$ cat config.mk
export PLATFORM = ihp-sg13g2
export DESIGN_NAME = counter_scheduler
export DESIGN_NICKNAME = d
export VERILOG_FILES = /design/src/rtl/counter_scheduler.sv
export SDC_FILE = /design/constraint.sdc
export NUM_CORES = 1
export LEC_CHECK = 0
export BUFFER_PORTS_ARGS = -buffer_cell sg13g2_buf_2
export CORE_MARGIN = 22
export CORE_UTILIZATION = 31
export DETAILED_ROUTE_END_ITERATION = 8
export GPL_TIMING_DRIVEN = 0
export REMOVE_ABC_BUFFERS = 1
export SLEW_MARGIN = 20
export SYNTH_ARGS = -nofsm -noshare
export SYNTH_HDL_FRONTEND = slang
export SYNTH_SLANG_ARGS = --single-unit
$ cat constraint.sdc
create_clock -name clk -period 1.16 [get_ports clk]
set_clock_uncertainty 0.1 [all_clocks]
set_input_delay 0.058 -clock clk [delete_from_list [all_inputs] [get_ports clk]]
set_output_delay 0.058 -clock clk [all_outputs]
set_load 0.02 [all_outputs]
$ cat src/rtl/counter_scheduler.sv
// Round-robin arbiter that time-shares one up/down counter among NUM_REQ requesters,
// steering it along the shortest modulo-2^CW path to each granted target.
module counter_scheduler #(
  parameter int unsigned NUM_REQ = 4,
  parameter int unsigned CW      = 5,
  parameter int unsigned IDW     = 2
) (
  input  logic                  clk,
  input  logic                  reset,
  input  logic [NUM_REQ-1:0]    req,
  input  logic [NUM_REQ*CW-1:0] tgt,
  output logic [NUM_REQ-1:0]    gnt,
  output logic                  done,
  output logic [IDW-1:0]        done_id,
  output logic                  busy,
  output logic                  cnt_en,
  output logic                  cnt_sel,
  input  logic [CW-1:0]         cnt_out
);

  typedef enum logic [1:0] {
    IDLE = 2'd0,
    RUN  = 2'd1,
    DONE = 2'd2
  } state_e;

  state_e               state_q, state_d;
  logic [IDW-1:0]       ptr_q, ptr_d;
  logic [IDW-1:0]       cur_q, cur_d;
  logic [CW-1:0]        tgt_q, tgt_d;
  logic [NUM_REQ-1:0]   gnt_q, gnt_d;
  logic                 done_q, done_d;
  logic [IDW-1:0]       done_id_q, done_id_d;

  logic                 win_vld;
  logic [IDW-1:0]       win_idx;
  logic [IDW-1:0]       cand;
  logic [CW-1:0]        dist_up;
  logic [CW-1:0]        dist_dn;

  // First pending request at or after ptr, wrapping around.
  always_comb begin
    win_vld = 1'b0;
    win_idx = '0;
    cand    = '0;
    for (int unsigned k = 0; k < NUM_REQ; k++) begin
      cand = IDW'((32'(ptr_q) + k) % NUM_REQ);
      if (!win_vld && req[cand]) begin
        win_vld = 1'b1;
        win_idx = cand;
      end
    end
  end

  assign dist_up = tgt_q - cnt_out;
  assign dist_dn = cnt_out - tgt_q;

  // Next-state and counter steering; counter controls depend only on state, tgt_q, cnt_out.
  always_comb begin
    state_d   = state_q;
    ptr_d     = ptr_q;
    cur_d     = cur_q;
    tgt_d     = tgt_q;
    gnt_d     = '0;
    done_d    = 1'b0;
    done_id_d = done_id_q;
    cnt_en    = 1'b0;
    cnt_sel   = 1'b0;
    case (state_q)
      IDLE: begin
        if (win_vld) begin
          cur_d   = win_idx;
          tgt_d   = tgt[32'(win_idx)*CW +: CW];
          gnt_d   = NUM_REQ'(1) << win_idx;
          state_d = RUN;
        end
      end
      RUN: begin
        if (cnt_out == tgt_q) begin
          done_d    = 1'b1;
          done_id_d = cur_q;
          state_d   = DONE;
        end else begin
          cnt_en  = 1'b1;
          cnt_sel = (dist_dn < dist_up);
        end
      end
      DONE: begin
        ptr_d   = IDW'((32'(cur_q) + 32'd1) % NUM_REQ);
        state_d = IDLE;
      end
      default: state_d = IDLE;
    endcase
  end

  always_ff @(posedge clk or posedge reset) begin
    if (reset) begin
      state_q   <= IDLE;
      ptr_q     <= '0;
      cur_q     <= '0;
      tgt_q     <= '0;
      gnt_q     <= '0;
      done_q    <= 1'b0;
      done_id_q <= '0;
    end else begin
      state_q   <= state_d;
      ptr_q     <= ptr_d;
      cur_q     <= cur_d;
      tgt_q     <= tgt_d;
      gnt_q     <= gnt_d;
      done_q    <= done_d;
      done_id_q <= done_id_d;
    end
  end

  assign gnt     = gnt_q;
  assign done    = done_q;
  assign done_id = done_id_q;
  assign busy    = (state_q == RUN) || (state_q == DONE);

endmodule

==> qor.txt, run 1 <==
CP required -> 1.00 ns
placed inst area -> 2292 µm²
Pre-Repair DR Iteration Count -> 4
1st-iter DRT viols -> 47
Nets -> 214
Post-Layout Cell Count -> 183
max-fanout violation count -> 0
worst-margin pin slew -> 0.2862 ns
Worst-Skew Late Latency -> 0.18 ns
Worst-path clk slew -> 0.04 ns
final setup margin -> -0.03478 ns
Die Span X -> 122.7 µm
Total GRT Usage -> 0.04165
crit path max fanout -> 3
post-route cell area -> 2537 µm²
initial antenna violation count -> 0
Fin. Hold Viols -> 0
TritonCTS buffer count -> 5
sw power -> 744.3 µW
Final min period -> 1.195 ns
Remaining DRCs -> 0
drt total wl -> 4494 µm
post-synthesis compound-gate area fraction -> 0.1863
CP startpoint kind -> flop
Sink Count -> 18
Clock Power Share -> 0.119
Static Leak -> 0.2227 µW
fraction of layout cells with a size suffix above 1 -> 0.3333
CTS Root Cell -> buf_4
run status -> finished with violations
post-DP HPWL -> 3670 µm
global-route wire length before repair -> 7077 µm
Synthesis Warnings -> 1
via count -> 1040
Pins Over Slew Limit -> 0
crit end category -> primary output
period utilization -> 1.030
IO Port Bufs -> 40
Fmax -> 0.8370 GHz
Tapcells -> 0
hold slack final -> 0.02004 ns
synthesized area -> 1918 µm²
Mapped Avg Cell Area -> 15.98 µm²
post-route ant nets -> 0
RSZ-0062 raised after global routing -> yes
Power Density -> 1015 nW/µm²
Synth Flop Type -> dfrbpq_1
final setup violation count -> 3
Hold Path Depth -> 3
Max-cap violations -> 0
register bit total from synthesis -> 18
Fin Setup TNS -> -0.05579 ns
worst r2r path cells -> 6
commonest non-fill, non-tap cell in the layout -> buf_2
mux cell area share after synthesis -> 0.02839
VDD IR-drop max -> 6.988 mV
grt ovf -> 0
core area -> 5915 µm²
largest net degree at the start of global routing -> 9
simple-gate share of the synthesized area -> 0.2640
Flop pwr share -> 0.487
die extent in y -> 122.7 µm
combinational power share -> 0.394
vias per cell -> 5.683
Die ar. -> 15040 µm²
Distinct cells, synth -> 28
Final GP Congestion -> 0.5410
Syn Inst Count -> 120
most frequent cells in the layout -> buf_2, dfrbpq_1, a221oi_1, and2_1, buf_1
failing checks -> negative setup slack
Setup CP Type -> reg -> out
post-synthesis share of cell area spent on xor and xnor gates -> 0.01514
Post-Place Cells -> 163
# diodes -> 0
Arr. time, crit path -> 1.04 ns
Power Internal -> 1830 µW
largest family of logic cells by synthesized area -> simple AND/OR/NAND/NOR gates
CTS tree -> built
worst rel slew slack -> 0.8859
Seq/Total Area, Yosys -> 0.4598
Clock Tree Buf Depth -> 2
vias in the first global route -> 1129
IO Count -> 41
CTS H-tree lvls -> 2
Cell Rows -> 20
Hold Path Class -> in -> reg
Net Sw Frac -> 0.2891
area delta synth->final -> 32.26%
routed len/inst -> 24.56 µm
Initial Util -> 0.3242
pre-CTS WS -> -0.2509 ns
flip-flops by register name, summed over array words and instances (netlist names):
register / count
tgt_q: 5
gnt: 4
cur_q: 2
done_id: 2
ptr_q: 2
state_q: 2
done: 1
cells by family after synthesis:
| family | count (synthesis) |
|---|---|
| compound gates | 29 |
| mux | 3 |
| simple gates | 55 |
| flops | 18 |
| buf+inv | 13 |
| xor+xnor | 2 |
Yosys cell counts, types with 2 or more instances:
master    number  share of area
mux2_1         3          0.028
buf_2          2         0.0095
nand2b_1       9          0.043
o21ai_1        5          0.024
nand3_1        2         0.0095
and2_1        13          0.062
a221oi_1      13          0.098
inv_1          9          0.026
nand2_1        9          0.034
a21oi_1        2         0.0095
dfrbpq_1      18           0.46
nor2b_1        6          0.028
a22oi_1        5          0.028
a21o_1         4          0.026
nand3b_1       2          0.013
nor2_1         5          0.019
xor2_1         2          0.015
power groups by stage:
stage / registers [µW] / clock network [µW] / logic (µW)
after floorplan: 1270 / 0 / 555
after global placement: 1260 / 0 / 824
after detailed placement: 1260 / 0 / 868
after CTS: 1250 / 315 / 966
after global routing: 1270 / 332 / 1130
final: 1250 / 306 / 1010
repair_timing:
action	in CTS	in global routing
hold endpoints to repair	0	0
endpoints found under the setup margin	14	13
cloned	0	0
setup buffers	11	4
pin swaps	14	12
gates resized for setup	11	6
hold buffers	0	0
per-layer routing:
layer	track usage	up-vias	wire, µm
Metal1	-	567	-
Metal2	0.1058	465	2480
Metal3	0.06573	8	1990
Metal4	0	0	23
Metal5	0	-	0
worst max-delay path: stages (launching register included):
cell and delay (ns):
dfrbpq_1 0.19, nand2b_1 0.10, o21ai_1 0.11, and3_1 0.13, o21ai_1 0.06, a221oi_1 0.14
buf_2 0.13
final timing paths:
path,from,endpoint,slack (ns)
setup / recovery,tgt_q[0],cnt_sel,-0.03
hold / removal,tgt[3],tgt_q[3],0.02
setup reg to reg,tgt_q[1],done_id[0],-0.01
hold reg to reg,ptr_q[0],ptr_q[0],0.21
max in group asynchronous,reset,state_q[0],0.38
min in group asynchronous,reset,ptr_q[1],0.04
final cells by class:
cell class / instances / area [µm²]
flip-flops and latches: 18 / 883.6
fillers: 380 / 3378
multi-input cells: 89 / 961.6
clock buffers: 5 / 72.58
repair buffers: 60 / 557.0
inverters: 9 / 50.80
clock inverters: 2 / 10.89
metrics by stage:
step,utilization,total power [µW]
2_1_floorplan,-,1824
3_3_place_gp,0.3788,2084
3_5_place_dp,0.3874,2131
4_1_cts,0.4215,2533
5_1_grt,0.4288,2731
6_report,0.4288,2575
No activity file was read; power rests on OpenSTA's default activity.
==> run 2, diff against run 1 <==
--- a/config.mk
+++ b/config.mk
@@ -11,6 +11,7 @@
 export DETAILED_ROUTE_END_ITERATION = 8
 export GPL_TIMING_DRIVEN = 0
 export REMOVE_ABC_BUFFERS = 1
+export SKIP_LAST_GASP = 1
 export SLEW_MARGIN = 20
 export SYNTH_ARGS = -nofsm -noshare
 export SYNTH_HDL_FRONTEND = slang
==> run 2 against run 1 <==
Against the previous run: register-to-register slack about the same; highest routed layer unchanged; count of clock-buffer cells in the layout is the same; largest cell class unchanged; flip-flop and latch count stayed put; combinational power barely moved; the flow still finishes with violations (negative setup slack); setup slack barely moved; non-clock buffer count is the same; hold slack hardly changed; final area fell by 0.29%; power fell by 0.20%; global-route usage is the same; sequential share of layout area grew 0.10 points; largest power group unchanged.
==> qor.txt, run 2 (synthesis gave the netlist of run 1 again) <==
run status -> finished with violations
failing checks -> negative setup slack
post-route cell area -> 2529 µm² (-0.29%)
global-route wire length before repair -> 7077 µm (unchanged)
die extent in y -> 122.7 µm (unchanged)
vias in the first global route -> 1129 (unchanged)
Tapcells -> 0 (unchanged)
Clock Tree Buf Depth -> 2 (unchanged)
fraction of layout cells with a size suffix above 1 -> 0.3279 (-0.005464)
# diodes -> 0 (unchanged)
grt ovf -> 0 (unchanged)
drt total wl -> 4491 µm (about the same)
most frequent cells in the layout -> buf_2, dfrbpq_1, a221oi_1, and2_1, buf_1
worst r2r path cells -> 6 (unchanged)
max-fanout violation count -> 0 (unchanged)
Cell Rows -> 20 (unchanged)
slowest CP cell -> dfrbpq_1
Fmax -> 0.8370 GHz (about the same)
most flop-heavy register -> tgt_q
final setup margin -> -0.03469 ns (+0.00009160 ns)
total power -> 2569 µW (-0.20%)
Total GRT Usage -> 0.04165 (unchanged)
max reg flops -> 5 (unchanged)
post-DP HPWL -> 3670 µm (unchanged)
core area -> 5915 µm² (unchanged)
Worst-Skew Late Latency -> 0.18 ns (about the same)
crit-path leading delay family -> compound AO/OA/AOI/OAI gates
post-route ant nets -> 0 (unchanged)
Arr. time, crit path -> 1.04 ns (about the same)
crit path to -> cnt_sel
Pins Over Slew Limit -> 0 (unchanged)
Pre-Repair DR Iteration Count -> 4 (unchanged)
routed len/inst -> 24.54 µm (about the same)
vias per cell -> 5.672 (-0.19%)
worst rel slew slack -> 0.9058 (+0.01993)
Die ar. -> 15040 µm² (unchanged)
initial antenna violation count -> 0 (unchanged)
RSZ-0062 raised after global routing -> yes
CTS Root Cell -> buf_4
Worst path depth -> 6 (unchanged)
commonest non-fill, non-tap cell in the layout -> buf_2
Sink Count -> 18 (unchanged)
r2r startpoint -> tgt_q[1]
Final min period -> 1.195 ns (-0.00009160 ns)
CTS H-tree lvls -> 2 (unchanged)
CP Cell Sequence -> nand2b_1, o21ai_1, and3_1, o21ai_1, a221oi_1, buf_2
reg2reg end -> done_id[0]
Static Leak -> 0.2230 µW (+0.13%)
CTS Hold Bufs -> 0 (unchanged)
largest net degree at the start of global routing -> 9 (unchanged)
CTS tree -> built
Power Density -> 1016 nW/µm² (about the same)
Worst path most repeated cell -> o21ai_1
crit path max fanout -> 3 (unchanged)
area delta synth->final -> 31.88%
Nets -> 214 (unchanged)
placed inst area -> 2292 µm² (unchanged)
1st-iter DRT viols -> 48 (+2.1%)
Max-cap violations -> 0 (unchanged)
Remaining DRCs -> 0 (unchanged)
Fin. Hold Viols -> 0 (unchanged)
R2R Setup Slk -> -0.01 ns (about the same)
Metal4 routed WL -> 23 µm (unchanged)
Final GP Congestion -> 0.5410 (unchanged)
DRT Metal2 WL -> 2483 µm (+0.12%)
TritonCTS buffer count -> 5 (unchanged)
crit end category -> primary output
Initial Util -> 0.3242 (unchanged)
final core utilization -> 0.4276 (-0.001227)
IO Port Bufs -> 40 (unchanged)
via count -> 1038 (-0.19%)
Die Span X -> 122.7 µm (unchanged)
period utilization -> 1.030 (about the same)
DR WL Metal3 -> 1984 µm (-0.30%)
IO Count -> 41 (unchanged)
Worst-path clk slew -> 0.04 ns (about the same)
Setup crit start -> tgt_q[0]
Setup CP Type -> reg -> out
Hold Path Class -> in -> reg
final setup violation count -> 3 (unchanged)
CP Buf/Inv Count -> 1 (unchanged)
CP startpoint kind -> flop
VDD IR-drop max -> 6.984 mV (about the same)
largest stage delay on the critical path -> 0.19 ns (about the same)
CP required -> 1.00 ns (about the same)
worst-margin pin slew -> 0.2362 ns (-0.04996 ns)
run 2: repair_timing:
action,4_1_cts,5_1_grt
setup buffers,11,4
resized for setup,11,5
endpoints found under the setup margin,14,13
pin swaps,14,12
run 2: worst min-delay path by stage:
| stage | end | cells past startpoint | startpoint |
|---|---|---|---|
| global route | tgt_q[2] | 3 | tgt[2] |
| finish | tgt_q[3] | 3 | tgt[3] |
| CTS | tgt_q[2] | 3 | tgt[2] |
| detailed placement | ptr_q[0] | 2 | ptr_q[0] |
| floorplan | tgt_q[1] | 2 | tgt[1] |
| global placement | tgt_q[4] | 3 | tgt[4] |
run 2: power breakdown:
part	internal [µW]	switching, µW	total (µW)
Combinational	511	499	1010
Clock	163	142	306
Sequential	1150	100	1250
run 2: through the flow:
stage	cells	hold WS, ns	setup WS [ns]	TNS [ns]
floorplan	116	0.1198	-0.1021	-0.6875
global placement	156	0.1959	-0.3252	-2.604
detailed placement	163	0.1993	-0.2509	-1.724
CTS	181	0.01344	-0.03705	-0.06373
global route	183	0.02997	-0.09858	-0.6504
finish	183	0.02006	-0.03469	-0.05364
run 2: area by class of cell:
cell class	count	area [µm²]
Clock inverter	2	10.89
Multi-Input combinational cell	89	954.4
Inverter	9	50.80
Clock buffer	5	72.58
Timing Repair Buffer	60	557.0
Fill cell	381	3386
Sequential cell	18	883.6
run 2: metal layers:
layer / vias up / part of all wire / GRT usage
Metal5: - / 0 / 0
Metal4: 0 / 0.0051 / 0
Metal3: 8 / 0.44 / 0.06573
Metal2: 463 / 0.55 / 0.1058
Metal1: 567 / - / -
run 2: worst reg2reg max path, delay by kind of cell (launching register included):
family                 cells  stage delay [ns]
and+or+nand+nor            2             0.23
DFF                        1             0.19
buffers and inverters      2             0.15
AOI/OAI and AO/OA          1             0.20
muxes                      1             0.18
==> run 3, diff against run 2 <==
--- a/config.mk
+++ b/config.mk
@@ -10,7 +10,9 @@
 export CORE_UTILIZATION = 31
 export DETAILED_ROUTE_END_ITERATION = 8
 export GPL_TIMING_DRIVEN = 0
+export PLACE_DENSITY = 0.6
 export REMOVE_ABC_BUFFERS = 1
+export SKIP_CTS_REPAIR_TIMING = 1
 export SKIP_LAST_GASP = 1
 export SLEW_MARGIN = 20
 export SYNTH_ARGS = -nofsm -noshare
==> run 3 against run 2 <==
Against the previous run: critical path depth rose by 1; highest routed layer unchanged; routed wire length fell by 2.5%; the flow still finishes with violations (negative setup slack); largest power group unchanged; sequential share of layout area rose by 0.20 points.
==> qor.txt, run 3 (synthesis gave the netlist of run 1 again) <==
Max-cap violations -> 0 (unchanged)
die extent in y -> 122.7 µm (unchanged)
post-DP HPWL -> 3632 µm (-1.0%)
largest net degree at the start of global routing -> 9 (unchanged)
Post-Layout Cell Count -> 184 (+0.55%)
Post-Place Cells -> 163 (unchanged)
Setup CP Type -> reg -> out
IO Port Bufs -> 40 (unchanged)
via count -> 1081 (+4.1%)
r2r startpoint -> tgt_q[0]
crit path max fanout -> 3 (unchanged)
Pins Over Slew Limit -> 0 (unchanged)
routed len/inst -> 23.80 µm (-3.0%)
global-route wire length before repair -> 6602 µm (-6.7%)
hold slack final -> 0.01110 ns (-0.008960 ns)
R2R Setup Slk -> -0.03 ns (-0.02 ns)
CTS Root Cell -> buf_4
# diodes -> 0 (unchanged)
worst r2r path cells -> 7 (+1)
CTS H-tree lvls -> 2 (unchanged)
Initial Util -> 0.3242 (unchanged)
1st-iter DRT viols -> 62 (+29%)
Remaining DRCs -> 0 (unchanged)
Pre-Repair DR Iteration Count -> 4 (unchanged)
IO Count -> 41 (unchanged)
core area -> 5915 µm² (unchanged)
Power Density -> 1003 nW/µm² (-1.3%)
total power -> 2523 µW (-1.8%)
placed inst area -> 2292 µm² (unchanged)
Total GRT Usage -> 0.03946 (-0.002189)
worst-margin pin slew -> 0.2181 ns (-0.01807 ns)
most frequent cells in the layout -> buf_2, dfrbpq_1, buf_1
vias per cell -> 5.875 (+3.6%)
worst rel slew slack -> 0.9130 (+0.007205)
Cell Rows -> 20 (unchanged)
Fin. Hold Viols -> 0 (unchanged)
final setup violation count -> 4 (+1)
Nets -> 215 (+0.47%)
initial antenna violation count -> 0 (unchanged)
Hold Path Class -> in -> reg
period utilization -> 1.048 (+0.01826)
max reg flops -> 5 (unchanged)
Die ar. -> 15040 µm² (unchanged)
CP startpoint kind -> flop
crit end category -> primary output
Hold Crit Start -> tgt[4]
post-route cell area -> 2515 µm² (-0.57%)
Final min period -> 1.216 ns (+0.02118 ns)
TritonCTS buffer count -> 5 (unchanged)
CP required -> 1.00 ns (about the same)
Arr. time, crit path -> 1.06 ns (+0.02 ns)
Static Leak -> 0.2243 µW (+0.59%)
run status -> finished with violations
hold endpoint -> tgt_q[4]
area delta synth->final -> 31.13%
grt ovf -> 0 (unchanged)
Tapcells -> 0 (unchanged)
Clock Tree Buf Depth -> 2 (unchanged)
VDD IR-drop max -> 4.553 mV (-35%)
Fmax -> 0.8225 GHz (-1.7%)
post-route ant nets -> 0 (unchanged)
Fill cells -> 385 (+1.0%)
Final GP Congestion -> 0.5152 (-4.8%)
RSZ-0062 raised after global routing -> yes
Worst-Skew Late Latency -> 0.18 ns (about the same)
final setup margin -> -0.05587 ns (-0.02118 ns)
vias in the first global route -> 1065 (-5.7%)
fraction of layout cells with a size suffix above 1 -> 0.3098 (-0.01809)
most flop-heavy register -> tgt_q
Die Span X -> 122.7 µm (unchanged)
Hold Path Depth -> 3 (unchanged)
Sink Count -> 18 (unchanged)
failing checks -> negative setup slack
CTS tree -> built
Worst-path clk slew -> 0.04 ns (about the same)
max-fanout violation count -> 0 (unchanged)
drt total wl -> 4379 µm (-2.5%)
commonest non-fill, non-tap cell in the layout -> buf_2
reg2reg end -> done_id[0]
==> run 3: cell count changes in the layout (fill, tap and decap cells not counted), sizes merged <==
cell,before,now
buf,65,66
==> run 3: layer usage <==
metal / wire (µm) / GRT usage / share of wire / up-vias
Metal5: 0 / 0 / 0 / -
Metal4: 119 / 0 / 0.027 / 0
Metal3: 1929 / 0.06272 / 0.44 / 22
Metal2: 2329 / 0.09966 / 0.53 / 488
Metal1: - / - / - / 571
==> run 3: area by class of cell <==
cell class	count	area (µm²)	share of cell area
multi-input combinational	89	950.7	0.3781
timing repair buffer	61	546.1	0.2172
clock buffer	5	72.58	0.02886
clock inverter	2	10.89	0.004329
inverter	9	50.80	0.02020
sequential	18	883.6	0.3514
==> run 3: worst max-delay path by stage <==
stage | startpoint | to | slack (ns) | cells past startpoint
3_5_place_dp | ptr_q[1] | tgt_q[0] | -0.05 | 6
6_report | tgt_q[0] | cnt_sel | -0.06 | 7
3_3_place_gp | ptr_q[1] | tgt_q[0] | -0.34 | 5
2_1_floorplan | ptr_q[1] | tgt_q[0] | -0.10 | 5
5_1_grt | tgt_q[0] | cnt_sel | -0.17 | 6
4_1_cts | ptr_q[1] | tgt_q[0] | -0.07 | 6
==> run 3: power breakdown <==
part           internal [µW]  switching, µW
Combinational            490            486
Clock                    163            133
Sequential              1150           97.7
Total                   1810            716
==> run 3: stage by stage <==
| step | TNS, ns | worst slack [ns] | util |
|---|---|---|---|
| after floorplan | -0.6875 | -0.1021 | - |
| after global placement | -2.659 | -0.3369 | 0.3788 |
| after detailed placement | -0.1579 | -0.04652 | 0.3874 |
| after CTS | -0.3507 | -0.06597 | 0.4015 |
| after global routing | -0.8463 | -0.1699 | 0.4252 |
| final | -0.1059 | -0.05587 | 0.4252 |
==> run 3: worst max-delay path, stage by stage, from the launching register on <==
cell      delay, ns
dfrbpq_1       0.19
nand2b_1       0.10
buf_1          0.09
nand2_1        0.04
and3_1         0.11
o21ai_1        0.07
a221oi_1       0.14
buf_2          0.13
